[config.mk]
export PLATFORM = asap7
export DESIGN_NAME = ripple_count_sampler_flat
export DESIGN_NICKNAME = d
export VERILOG_FILES = /design/src/rtl/ripple_count_sampler_if.sv /design/src/rtl/ripple_count_sampler.sv /design/src/flat_wrapper.sv
export SDC_FILE = /design/constraint.sdc
export NUM_CORES = 1
export LEC_CHECK = 0
export BUFFER_PORTS_ARGS = -buffer_cell BUFx4_ASAP7_75t_R
export CAP_MARGIN = 20
export CORE_ASPECT_RATIO = 0.8
export CORE_MARGIN = 1
export CORE_UTILIZATION = 46
export CORNER = BC
export CTS_CLUSTER_DIAMETER = 25
export CTS_CLUSTER_SIZE = 20
export DETAILED_ROUTE_END_ITERATION = 12
export HOLD_SLACK_MARGIN = 12.0
export PLACE_DENSITY = 0.77
export SETUP_SLACK_MARGIN = 50.0
export SLEW_MARGIN = 0
export SYNTH_ARGS = -nofsm -noshare
export SYNTH_HDL_FRONTEND = slang
export SYNTH_SLANG_ARGS = --single-unit
[constraint.sdc]
# times in ps, capacitances in fF
create_clock -name clk -period 350 [get_ports clk]
set_input_delay 0 -clock clk [delete_from_list [all_inputs] [get_ports clk]]
set_output_delay 0 -clock clk [all_outputs]
set_load 2 [all_outputs]
[src/rtl/ripple_count_sampler_if.sv]
// Bundle of ripple counter inputs, control strobes and sampled-count results.
// The master side drives the counter bits and controls; the slave side reports the results.
interface ripple_count_sampler_if #(
  parameter int ACC_W = 16
);
  logic             Q0;
  logic             Q1;
  logic             Q2;
  logic             Q3;
  logic             en;
  logic             clr_acc;
  logic [3:0]       count_sync;
  logic             count_valid;
  logic [3:0]       delta;
  logic             wrap_pulse;
  logic [ACC_W-1:0] total;
  logic             total_ovf;

  modport master (
    output Q0, Q1, Q2, Q3, en, clr_acc,
    input  count_sync, count_valid, delta, wrap_pulse, total, total_ovf
  );

  modport slave (
    input  Q0, Q1, Q2, Q3, en, clr_acc,
    output count_sync, count_valid, delta, wrap_pulse, total, total_ovf
  );
endinterface

[src/rtl/ripple_count_sampler.sv]
// Samples a 4-bit asynchronous ripple counter into the clk domain. Only settled values
// are accepted; each accepted change reports count, delta and wrap, and accumulates a total.
module ripple_count_sampler #(
  parameter int SYNC_STAGES   = 2,
  parameter int STABLE_CYCLES = 2,
  parameter int ACC_W         = 16
) (
  input logic                    clk,
  input logic                    rst,
  ripple_count_sampler_if.slave  bus
);

  localparam int STAB_W = $clog2(STABLE_CYCLES + 1);
  localparam logic [STAB_W-1:0] STAB_MAX = STAB_W'(STABLE_CYCLES);

  typedef enum logic {S_INIT = 1'b0, S_TRACK = 1'b1} state_t;

  function automatic logic [STAB_W-1:0] sat_inc(input logic [STAB_W-1:0] v);
    return (v == STAB_MAX) ? v : v + 1'b1;
  endfunction

  logic [3:0]        r_sync_p0 [SYNC_STAGES];
  logic [3:0]        w_s;
  logic [3:0]        r_s_prev_p1;
  logic [STAB_W-1:0] r_stab_cnt_p1;
  logic              w_stable;

  state_t            r_state;
  state_t            w_state_nxt;
  logic              w_load;
  logic              w_accept;

  logic [3:0]        r_count_sync;
  logic              r_count_valid;
  logic [3:0]        r_delta;
  logic              r_wrap_pulse;
  logic [ACC_W-1:0]  r_total;
  logic              r_total_ovf;
  logic [3:0]        w_delta;
  logic [ACC_W:0]    w_sum;

  // Stage p0: per-bit synchronizer chains, no coherence between bits yet
  always_ff @(posedge clk) begin
    if (rst) begin
      for (int i = 0; i < SYNC_STAGES; i++) r_sync_p0[i] <= '0;
    end else begin
      r_sync_p0[0] <= {bus.Q3, bus.Q2, bus.Q1, bus.Q0};
      for (int i = 1; i < SYNC_STAGES; i++) r_sync_p0[i] <= r_sync_p0[i-1];
    end
  end

  assign w_s = r_sync_p0[SYNC_STAGES-1];

  // Stage p1: stability filter; s must also match s_prev so a saturated count from an
  // older value cannot pass a fresh transient in its first cycle
  always_ff @(posedge clk) begin
    if (rst) begin
      r_s_prev_p1   <= '0;
      r_stab_cnt_p1 <= '0;
    end else begin
      r_s_prev_p1   <= w_s;
      r_stab_cnt_p1 <= (w_s != r_s_prev_p1) ? '0 : sat_inc(r_stab_cnt_p1);
    end
  end

  assign w_stable = (r_stab_cnt_p1 == STAB_MAX) && (w_s == r_s_prev_p1);
  assign w_delta  = w_s - r_count_sync;
  assign w_sum    = {1'b0, r_total} + {{(ACC_W-3){1'b0}}, w_delta};

  always_ff @(posedge clk) begin
    if (rst) r_state <= S_INIT;
    else     r_state <= w_state_nxt;
  end

  always_comb begin
    w_state_nxt = r_state;
    w_load      = 1'b0;
    w_accept    = 1'b0;
    if (!bus.en) begin
      w_state_nxt = S_INIT;
    end else begin
      case (r_state)
        S_INIT: begin
          if (w_stable) begin
            w_load      = 1'b1;
            w_state_nxt = S_TRACK;
          end
        end
        S_TRACK: begin
          if (w_stable && (w_s != r_count_sync)) w_accept = 1'b1;
        end
        default: w_state_nxt = S_INIT;
      endcase
    end
  end

  // Stage p2: registered event outputs and running total
  always_ff @(posedge clk) begin
    if (rst) begin
      r_count_sync  <= '0;
      r_count_valid <= 1'b0;
      r_delta       <= '0;
      r_wrap_pulse  <= 1'b0;
      r_total       <= '0;
      r_total_ovf   <= 1'b0;
    end else begin
      r_count_valid <= w_accept;
      r_wrap_pulse  <= w_accept && (w_s < r_count_sync);
      if (w_load || w_accept) r_count_sync <= w_s;
      if (w_accept)           r_delta      <= w_delta;
      if (bus.clr_acc) begin
        r_total     <= '0;
        r_total_ovf <= 1'b0;
      end else if (w_accept) begin
        r_total     <= w_sum[ACC_W-1:0];
        r_total_ovf <= r_total_ovf | w_sum[ACC_W];
      end
    end
  end

  assign bus.count_sync  = r_count_sync;
  assign bus.count_valid = r_count_valid;
  assign bus.delta       = r_delta;
  assign bus.wrap_pulse  = r_wrap_pulse;
  assign bus.total       = r_total;
  assign bus.total_ovf   = r_total_ovf;

endmodule

[src/flat_wrapper.sv]
// flat-port wrapper written by rule: the top's interface ports become plain ports
module ripple_count_sampler_flat 
#(
  parameter int SYNC_STAGES   = 2,
  parameter int STABLE_CYCLES = 2,
  parameter int ACC_W         = 16
)
  (clk, rst, bus_Q0, bus_Q1, bus_Q2, bus_Q3, bus_en, bus_clr_acc, bus_count_sync, bus_count_valid, bus_delta, bus_wrap_pulse, bus_total, bus_total_ovf);
  ripple_count_sampler_if #(.ACC_W(ACC_W)) bus_i ();
  input logic clk;
  input logic rst;
  input wire logic [$bits(bus_i.Q0)-1:0] bus_Q0;
  input wire logic [$bits(bus_i.Q1)-1:0] bus_Q1;
  input wire logic [$bits(bus_i.Q2)-1:0] bus_Q2;
  input wire logic [$bits(bus_i.Q3)-1:0] bus_Q3;
  input wire logic [$bits(bus_i.en)-1:0] bus_en;
  input wire logic [$bits(bus_i.clr_acc)-1:0] bus_clr_acc;
  output wire logic [$bits(bus_i.count_sync)-1:0] bus_count_sync;
  output wire logic [$bits(bus_i.count_valid)-1:0] bus_count_valid;
  output wire logic [$bits(bus_i.delta)-1:0] bus_delta;
  output wire logic [$bits(bus_i.wrap_pulse)-1:0] bus_wrap_pulse;
  output wire logic [$bits(bus_i.total)-1:0] bus_total;
  output wire logic [$bits(bus_i.total_ovf)-1:0] bus_total_ovf;
  assign bus_i.Q0 = bus_Q0;
  assign bus_i.Q1 = bus_Q1;
  assign bus_i.Q2 = bus_Q2;
  assign bus_i.Q3 = bus_Q3;
  assign bus_i.en = bus_en;
  assign bus_i.clr_acc = bus_clr_acc;
  assign bus_count_sync = bus_i.count_sync;
  assign bus_count_valid = bus_i.count_valid;
  assign bus_delta = bus_i.delta;
  assign bus_wrap_pulse = bus_i.wrap_pulse;
  assign bus_total = bus_i.total;
  assign bus_total_ovf = bus_i.total_ovf;
  ripple_count_sampler #(.SYNC_STAGES(SYNC_STAGES), .STABLE_CYCLES(STABLE_CYCLES), .ACC_W(ACC_W)) u_core (.clk(clk), .rst(rst), .bus(bus_i));
endmodule
==> impl_metrics.env, run 1 <==
export IMPL_status="complete, no violations"
export IMPL_clkTransAtPathRegs_ps=29
export IMPL_ys_warnings_count=1
export IMPL_synth_nets=242
export IMPL_finalNonFillerCells=355
export IMPL_wl_per_cell_microns=1.47
export IMPL_portBuffers=34
export IMPL_first_pass_iters=2
export IMPL_grt_usage=0.0644
export IMPL_boundaryPins=35
export IMPL_die_y_microns=9.27
export IMPL_drive_gt1_frac=0.469
export IMPL_drt_iter0_drc=39
export IMPL_final_hold_viol_count=0
export IMPL_peakVddDrop_v=0.00164
export IMPL_syn_area_sq_um=30.4
export IMPL_die_x_microns=11.1
export IMPL_path_cells="INVx2 -> NAND2x1 -> FAx1 -> BUFx3 -> FAx1 -> INVx1 -> FAx1 -> INVx1 -> OA211x2 -> OAI21x1 -> AND5x2 -> OA211x2 -> AO21x1 -> AND3x2"
export IMPL_yosys_cell_count_top_type="DFFHQNx1"
export IMPL_holdWs_ps=20.4
export IMPL_route_detailed_drc=0
export IMPL_skew_ps=3.79
export IMPL_r2r_cells=14
export IMPL_place_gp_congestion=0.521
export IMPL_grt_pass1_wl_microns=854
export IMPL_root_buffer="BUFx2"
export IMPL_fillCellCount=322
export IMPL_cp_data_required_time_ps=382
export IMPL_syn2layout_area_growth_pct=26.6
export IMPL_ant_nets=0
export IMPL_ys_types=36
export IMPL_yosys_top_cells_count="DFFHQNx1 (42), INVx1 (40), NOR2x1 (15)"
export IMPL_synth_seq_area_share=0.403
export IMPL_place_inst=314
export IMPL_use_m3=0.113
export IMPL_slew_violations=0
export IMPL_cts_max_level=2
export IMPL_grt_max_degree=17
export IMPL_dp_hpwl_microns=387
export IMPL_synth_cells=230
export IMPL_min_period_ps=329
export IMPL_cp_arrival_ps=361
export IMPL_grt_pass1_vias=1964
export IMPL_final_setup_viol_count=0
export IMPL_start_util=0.480
export IMPL_max_freq_mhz=3040
export IMPL_grt_busiest_layer="M2"
export IMPL_numCtsBuffers=5
export IMPL_dieArea_sq_um=103
export IMPL_whs_path_depth=6
export IMPL_diodes=0
export IMPL_critPathKind="reg2reg"
export IMPL_startpoint_type="register"
export IMPL_power_per_cell_area_nw_per_um2=8270
export IMPL_clock_sinks=42
export IMPL_tightest_slew_ps=69.4
export IMPL_synth_seq_cells=42
export IMPL_end_kind="register"
export IMPL_timing_final_crit_share=0.940
export IMPL_rows=26
export IMPL_yosys_area_top_type="DFFHQNx1"
export IMPL_maxSlewHeadroom=0.783
export IMPL_final_nets=314
export IMPL_async_flop_share=0
export IMPL_global_route_usage_m4=0.0349
export IMPL_avgViaCountPerCell=6.04
export IMPL_clk_latency_ps=41
export IMPL_p_leak_nw=26.2
export IMPL_syn_area_per_cell_sq_um=0.132
export IMPL_path_max_fanout=5
export IMPL_design_core_area_sq_um=63.3
export IMPL_rsz0062_at_grt="true"
export IMPL_min_path_type="in2reg"
export IMPL_crit_path_frequent_cell="FAx1"
export IMPL_synth_area_leaders="DFFHQNx1 (40%), INVx1 (5.8%), OA211x2 (5.4%)"
export IMPL_clockBufferDepth=2
export IMPL_ys_flop_type="DFFHQNx1"
export IMPL_cts_tree="done"
export IMPL_num_vias=2145
export IMPL_cp_slowest_cell="DFFHQNx1"
export IMPL_grt_overflow=0
export IMPL_drv_cap=0
export IMPL_grtUsagem2=0.150
export IMPL_max_stage_delay_ps=44
export IMPL_routed_wl_microns=523
export IMPL_synth_top_area_frac=0.403
-- critical path: cells and delay by family, from the launching register on --
family | cells | cell delay, ps
and+or+nand+nor | 3 | 61
adders and majority gates | 3 | 82
DFF | 1 | 44
buffers and inverters | 4 | 50
AOI/OAI and AO/OA | 4 | 81
-- layout make-up --
cell class                      instances  area [sq um]  share of cell area
Clock buffer                            6         0.481              0.0125
Clock inverter                          2         0.146             0.00379
Inverter                               40          1.78              0.0462
Multi-Input combinational cell        139          15.7               0.409
Sequential cell                        42          12.2               0.318
Tap cell                               52          1.52              0.0394
Timing Repair Buffer                   74          6.56               0.171
-- state kept, by name (all words and copies together), names as in the netlist --
name / count
u_core.bus.total: 16
u_core.r_sync_p0: 8
u_core.bus.count_sync: 4
u_core.bus.delta: 4
u_core.r_s_prev_p1: 4
u_core.r_stab_cnt_p1: 2
u_core.bus.count_valid: 1
u_core.bus.total_ovf: 1
u_core.bus.wrap_pulse: 1
u_core.r_state: 1
-- layer usage --
layer	wire, microns	share of wire
M7	0	0
M3	235	0.45
M2	217	0.41
M4	54	0.10
M5	15	0.029
M6	0	0
-- repair_timing --
item | CTS | global route
setup endpoints to repair | 12 | 12
cloned | 0 | 0
endpoints found under the hold margin | 30 | 1
pin swaps | 12 | 2
setup buffers | 4 | 1
resized for setup | 1 | 0
hold buffers | 27 | 1
-- placed cells by master (no fill, tap or decap), drive strengths merged, types with 4 or more instances in the layout --
master / n
AO21: 9
FA: 4
INV: 42
BUF: 80
NAND2: 8
OR5: 5
OA211: 14
AND3: 10
NOR2: 16
AND2: 12
OR2: 8
OR3: 7
XNOR2: 8
DFFHQN: 42
XOR2: 7
OAI21: 7
OR4: 10
-- power by group --
group | total, mW | internal (mW) | switching (mW)
clock | 0.0911 | 0.0295 | 0.0616
combinational | 0.0410 | 0.0229 | 0.0181
sequential | 0.186 | 0.183 | 0.00296
total | 0.318 | 0.236 | 0.0827
-- path summary, 6_finish.rpt --
kind | from | slack [ps] | to
max | u_core.bus.count_sync[0] | 21 | u_core.bus.total[11]
max reg2reg | u_core.bus.count_sync[0] | 21 | u_core.bus.total[11]
min reg2reg | u_core.r_sync_p0[0][2] | 34 | u_core.r_sync_p0[0][6]
min | bus_en | 20 | u_core.r_state
-- cell families (layout without fill, tap and decap cells) --
logic type	Yosys count	count (layout)	synth area share
AOI/OAI and AO/OA	39	39	0.147
xor gates and xnor gates	15	15	0.0811
DFF	42	42	0.403
and+or+nand+nor	80	80	0.251
buffers and inverters	49	122	0.0864
adders and majority gates	5	5	0.0312
-- per-stage QoR --
stage / total power, mW / TNS [ps] / area, sq um / utilization / setup slack [ps]
after global placement: 0.226 / -2.49 / 35.3 / 0.558 / -2.49
after global routing: 0.327 / 0 / 38.5 / 0.608 / 8.00
after CTS: 0.319 / 0 / 38.3 / 0.605 / 15.5
after detailed placement: 0.226 / -26.4 / 35.3 / 0.558 / -9.98
final: 0.318 / 0 / 38.5 / 0.608 / 20.9
after floorplan: 0.221 / -79.7 / 30.6 / - / -17.1
No activity file was read; power rests on OpenSTA's default activity.
==> inputs of run 2 (changes only) <==
--- a/config.mk
+++ b/config.mk
@@ -16,6 +16,7 @@
 export DETAILED_ROUTE_END_ITERATION = 12
 export HOLD_SLACK_MARGIN = 12.0
 export PLACE_DENSITY = 0.77
+export RECOVER_POWER = 50
 export SETUP_SLACK_MARGIN = 50.0
 export SLEW_MARGIN = 0
 export SYNTH_ARGS = -nofsm -noshare
==> impl_metrics.env, run 2 (same netlist as run 1, synthesis figures left out) <==
export IMPL_status="complete, no violations"
export IMPL_largest_register_ffs=16
export IMPL_clkTransAtPathRegs_ps=29
export IMPL_drive_gt1_frac=0.469
export IMPL_final_setup_worst_slack_ps=18.3
export IMPL_grt_max_degree=17
export IMPL_place_inst=314
export IMPL_hold_end="u_core.r_state"
export IMPL_syn2layout_area_growth_pct=26.5
export IMPL_design_core_area_sq_um=63.3
export IMPL_r2r_cells=13
export IMPL_drt_iter0_drc=39
export IMPL_grt_overflow=0
export IMPL_portBuffers=34
export IMPL_ant_nets=0
export IMPL_place_area_sq_um=35.3
export IMPL_wl_per_cell_microns=1.47
export IMPL_r2r_end="u_core.bus.total[11]"
export IMPL_num_vias=2141
export IMPL_timing_final_crit_share=0.948
export IMPL_cp_data_required_time_ps=383
export IMPL_boundaryPins=35
export IMPL_die_y_microns=9.27
export IMPL_grt_busiest_layer="M2"
export IMPL_end_kind="register"
export IMPL_path_max_fanout=5
export IMPL_final_core_util=0.607
export IMPL_die_x_microns=11.1
export IMPL_r2r_start="u_core.r_sync_p0[0][4]"
export IMPL_maxSlewHeadroom=0.783
export IMPL_design_area_sq_um=38.4
export IMPL_min_from="bus_en"
export IMPL_clock_sinks=42
export IMPL_startpoint_type="register"
export IMPL_holdWs_ps=20.3
export IMPL_diodes=0
export IMPL_use_m3=0.113
export IMPL_min_path_type="in2reg"
export IMPL_final_setup_viol_count=0
export IMPL_slew_violations=0
export IMPL_power_per_cell_area_nw_per_um2=8280
export IMPL_grt_usage=0.0644
export IMPL_max_freq_mhz=3010
export IMPL_clk_latency_ps=41
export IMPL_start_util=0.480
export IMPL_most_common_layout_cells="DFFHQNx1 (42), INVx1 (38), BUFx2 (36)"
export IMPL_final_common_cell="DFFHQNx1"
export IMPL_peakVddDrop_v=0.00165
export IMPL_fillCellCount=320
export IMPL_first_pass_iters=2
export IMPL_cts_max_level=2
export IMPL_cp_arrival_ps=364
export IMPL_tightest_slew_ps=69.4
export IMPL_grt_pass1_wl_microns=854
export IMPL_cts_tree="done"
export IMPL_p_leak_nw=26.1
export IMPL_root_buffer="BUFx2"
export IMPL_global_route_usage_m4=0.0349
export IMPL_place_gp_congestion=0.521
export IMPL_grt_pass1_vias=1964
export IMPL_route_detailed_drc=0
export IMPL_skew_ps=3.82
export IMPL_dieArea_sq_um=103
export IMPL_preCtsSetupSlack_ps=-9.98
export IMPL_rsz0062_at_grt="true"
export IMPL_avgViaCountPerCell=6.03
export IMPL_min_period_ps=332
export IMPL_dp_hpwl_microns=387
export IMPL_drv_cap=0
export IMPL_whs_path_depth=6
export IMPL_routed_wl_microns=523
export IMPL_crit_path_start="u_core.r_sync_p0[0][4]"
export IMPL_numCtsBuffers=5
export IMPL_reg2reg_setup_slack_ps=18
export IMPL_grtUsagem2=0.150
export IMPL_final_nets=314
export IMPL_clockBufferDepth=2
export IMPL_critPathKind="reg2reg"
export IMPL_final_hold_viol_count=0
export IMPL_rows=26
export IMPL_finalNonFillerCells=355
run 2: worst max path at each step:
stage          slack (ps)                    to  depth (start not counted)
6_report               18  u_core.bus.total[11]                         13
5_1_grt                 8  u_core.bus.total[11]                         13
2_1_floorplan         -17  u_core.bus.total_ovf                         14
3_5_place_dp          -10  u_core.bus.total_ovf                         13
4_1_cts                15  u_core.bus.total[11]                         14
3_3_place_gp           -2  u_core.bus.total_ovf                         13
run 2: report_power, final:
part | internal, mW | switching [mW]
clock | 0.0295 | 0.0618
combinational | 0.0227 | 0.0181
sequential | 0.183 | 0.00293
run 2: what timing repair did:
action	in CTS	in global routing
setup endpoints to repair	12	12
hold buffers	27	1
gates resized for setup	1	0
pin swaps	12	2
endpoints found under the hold margin	30	1
setup buffers	4	1
gates cloned	0	0
run 2: stage by stage:
stage               setup TNS [ps]  total power, mW
detailed placement           -26.4            0.226
global route                     0            0.326
finish                           0            0.318
global placement             -2.49            0.226
floorplan                    -79.7            0.221
CTS                              0            0.319
run 2: worst max-delay path, cell delays in order (launching register included):
cell,delay [ps]
DFFHQNx1,44
BUFx2,24
XNOR2x2,30
OR2x2,19
FAx1,17
INVx1,13
FAx1,32
INVx1,9
OA211x2,28
OAI21x1,7
AND5x2,32
OA211x2,31
AO21x1,15
AND3x2,20
run 2: final cells by class:
class | instances | area [sq um] | area share
Multi-Input combinational cell | 139 | 15.7 | 0.410
Clock inverter | 2 | 0.146 | 0.00379
Sequential cell | 42 | 12.2 | 0.319
Tap cell | 52 | 1.52 | 0.0395
Clock buffer | 6 | 0.481 | 0.0125
Timing Repair Buffer | 74 | 6.52 | 0.170
Inverter | 40 | 1.78 | 0.0463
run 2: layer usage:
metal / routed length [microns] / part of all wire / vias to the layer above
M3: 237 / 0.45 / 103
M5: 15 / 0.029 / 0
M7: 0 / 0 / -
M4: 53 / 0.10 / 20
M6: 0 / 0 / 0
M2: 216 / 0.41 / 1129
M1: - / - / 889
==> inputs of run 3 (changes only) <==
--- a/config.mk
+++ b/config.mk
@@ -5,7 +5,6 @@
 export SDC_FILE = /design/constraint.sdc
 export NUM_CORES = 1
 export LEC_CHECK = 0
-export BUFFER_PORTS_ARGS = -buffer_cell BUFx4_ASAP7_75t_R
 export CAP_MARGIN = 20
 export CORE_ASPECT_RATIO = 0.8
 export CORE_MARGIN = 1
@@ -14,8 +13,9 @@
 export CTS_CLUSTER_DIAMETER = 25
 export CTS_CLUSTER_SIZE = 20
 export DETAILED_ROUTE_END_ITERATION = 12
+export DONT_BUFFER_PORTS = 1
 export HOLD_SLACK_MARGIN = 12.0
-export PLACE_DENSITY = 0.77
+export PLACE_DENSITY = 0.72
 export RECOVER_POWER = 50
 export SETUP_SLACK_MARGIN = 50.0
 export SLEW_MARGIN = 0
==> impl_metrics.env, run 3 (same netlist as run 1, synthesis figures left out) <==
export IMPL_drt_iter0_drc=73
export IMPL_place_area_sq_um=31.8
export IMPL_rsz0062_at_grt="true"
export IMPL_power_frac_seq=0.533
export IMPL_final_common_cell="BUFx2"
export IMPL_grt_pass1_vias=1972
export IMPL_status="complete, no violations"
export IMPL_max_stage_delay_ps=45
export IMPL_final_core_util=0.593
export IMPL_path_cells="INVx2 -> NAND2x2 -> FAx1 -> BUFx3 -> FAx1 -> INVx1 -> FAx1 -> BUFx3 -> AO21x1 -> OR4x1 -> AND5x2 -> OA211x2 -> NAND3x1 -> AND3x2"
export IMPL_maxSlewHeadroom=0.821
export IMPL_max_freq_mhz=3100
export IMPL_ff_latch_area_sq_um=12.2
export IMPL_largest_register_ffs=16
export IMPL_start_util=0.480
export IMPL_cp_data_required_time_ps=382
export IMPL_cts_tree="done"
export IMPL_cp_slowest_cell="DFFHQNx1"
export IMPL_fin_tns_setup_ps=0
export IMPL_pwr_share_clk=0.347
export IMPL_peakVddDrop_v=0.00221
export IMPL_grt_overflow=0
export IMPL_clkTransAtPathRegs_ps=30
export IMPL_min_path_type="in2reg"
export IMPL_numCtsBuffers=5
export IMPL_startpoint_type="register"
export IMPL_routed_wl_microns=538
export IMPL_min_period_ps=322
export IMPL_place_inst=279
export IMPL_first_pass_iters=3
export IMPL_crit_buf_inv=4
export IMPL_die_y_microns=9.27
export IMPL_final_nets=307
export IMPL_critPathTopFamily="simple AND/OR/NAND/NOR gates"
export IMPL_sw_frac_of_total=0.238
export IMPL_most_common_layout_cells="BUFx2 (58), DFFHQNx1 (42), INVx1 (38)"
export IMPL_power_per_cell_area_nw_per_um2=9320
export IMPL_root_buffer="BUFx2"
export IMPL_skew_ps=3.85
export IMPL_tightest_slew_ps=57.4
export IMPL_dieArea_sq_um=103
export IMPL_final_hold_viol_count=0
export IMPL_dp_hpwl_microns=365
export IMPL_path_depth=14
export IMPL_multiInputGateArea_sq_um=15.8
export IMPL_design_area_sq_um=37.5
export IMPL_wl_per_cell_microns=1.55
export IMPL_grt_max_degree=17
export IMPL_holdWs_ps=13.2
export IMPL_grt_usage=0.0663
export IMPL_path_max_fanout=5
export IMPL_internal_power_uw=266
export IMPL_preCtsSetupSlack_ps=-0.927
export IMPL_timing_final_crit_share=0.921
export IMPL_num_vias=2145
export IMPL_clock_sinks=42
export IMPL_whs_path_depth=6
export IMPL_design_core_area_sq_um=63.3
export IMPL_ant_nets=0
export IMPL_p_leak_nw=25.4
export IMPL_critPathKind="reg2reg"
export IMPL_diodes=0
export IMPL_route_detailed_drc=0
export IMPL_boundaryPins=35
export IMPL_portBuffers=0
export IMPL_rows=26
export IMPL_finalNonFillerCells=348
export IMPL_end_kind="register"
export IMPL_r2r_cells=14
export IMPL_final_setup_viol_count=0
export IMPL_clk_latency_ps=41
export IMPL_p_total_uw=350
export IMPL_syn2layout_area_growth_pct=23.5
export IMPL_avgViaCountPerCell=6.16
export IMPL_crit_path_frequent_cell="FAx1"
export IMPL_cp_arrival_ps=354
export IMPL_place_gp_congestion=0.522
export IMPL_die_x_microns=11.1
export IMPL_cts_max_level=2
export IMPL_fillCellCount=341
export IMPL_drv_cap=0
export IMPL_grt_pass1_wl_microns=879
export IMPL_p_sw_uw=83.4
export IMPL_slew_violations=0
export IMPL_final_setup_worst_slack_ps=27.8
export IMPL_pwr_share_comb=0.120
export IMPL_clockBufferDepth=2
export IMPL_drive_gt1_frac=0.463
-- run 3: path summary, 6_finish.rpt --
| check | startpoint | endpoint | slack, ps |
|---|---|---|---|
| setup / recovery | u_core.bus.count_sync[0] | u_core.bus.total[11] | 28 |
| setup reg to reg | u_core.bus.count_sync[0] | u_core.bus.total[11] | 28 |
| hold reg to reg | u_core.bus.total_ovf | u_core.bus.total_ovf | 38 |
| hold / removal | bus_clr_acc | u_core.bus.total[4] | 13 |
-- run 3: final cells by class --
class                   count  share of cell area
well taps                  52              0.0404
inverters                  40              0.0474
repair buffers             67               0.140
clock buffers               7              0.0221
clock inverters             1             0.00194
multi-input cells         139               0.422
flip-flops and latches     42               0.326
-- run 3: power by group through the flow --
stage	Combinational, mW	Sequential (mW)	Clock (mW)
after floorplan	0.0280	0.193	0
after global placement	0.0279	0.193	0
after detailed placement	0.0279	0.193	0
after CTS	0.0419	0.186	0.121
after global routing	0.0437	0.187	0.127
final	0.0419	0.186	0.122
-- run 3: metal layers --
layer | GRT usage | up-vias | wire (microns)
M7 | 0 | - | 0
M6 | 0 | 0 | 0
M5 | 0.0217 | 0 | 20
M4 | 0.0220 | 25 | 52
M3 | 0.122 | 116 | 243
M2 | 0.158 | 1133 | 221
M1 | - | 871 | -
-- run 3: timing repair --
item / in CTS / in global routing
gates cloned: 0 / 0
resized for setup: 3 / 1
hold buffers: 50 / 0
endpoints found under the hold margin: 42 / 0
pin swaps: 11 / 7
endpoints found under the setup margin: 12 / 12
setup buffers: 7 / 4
-- run 3: worst reg2reg max path, stage delays in order (launching register included) --
cell      delay [ps]
DFFHQNx1          45
INVx2             10
NAND2x2           11
FAx1              33
BUFx3             19
FAx1              12
INVx1             14
FAx1              17
BUFx3             20
AO21x1            16
OR4x1             26
AND5x2            23
OA211x2           32
NAND3x1           13
AND3x2            22
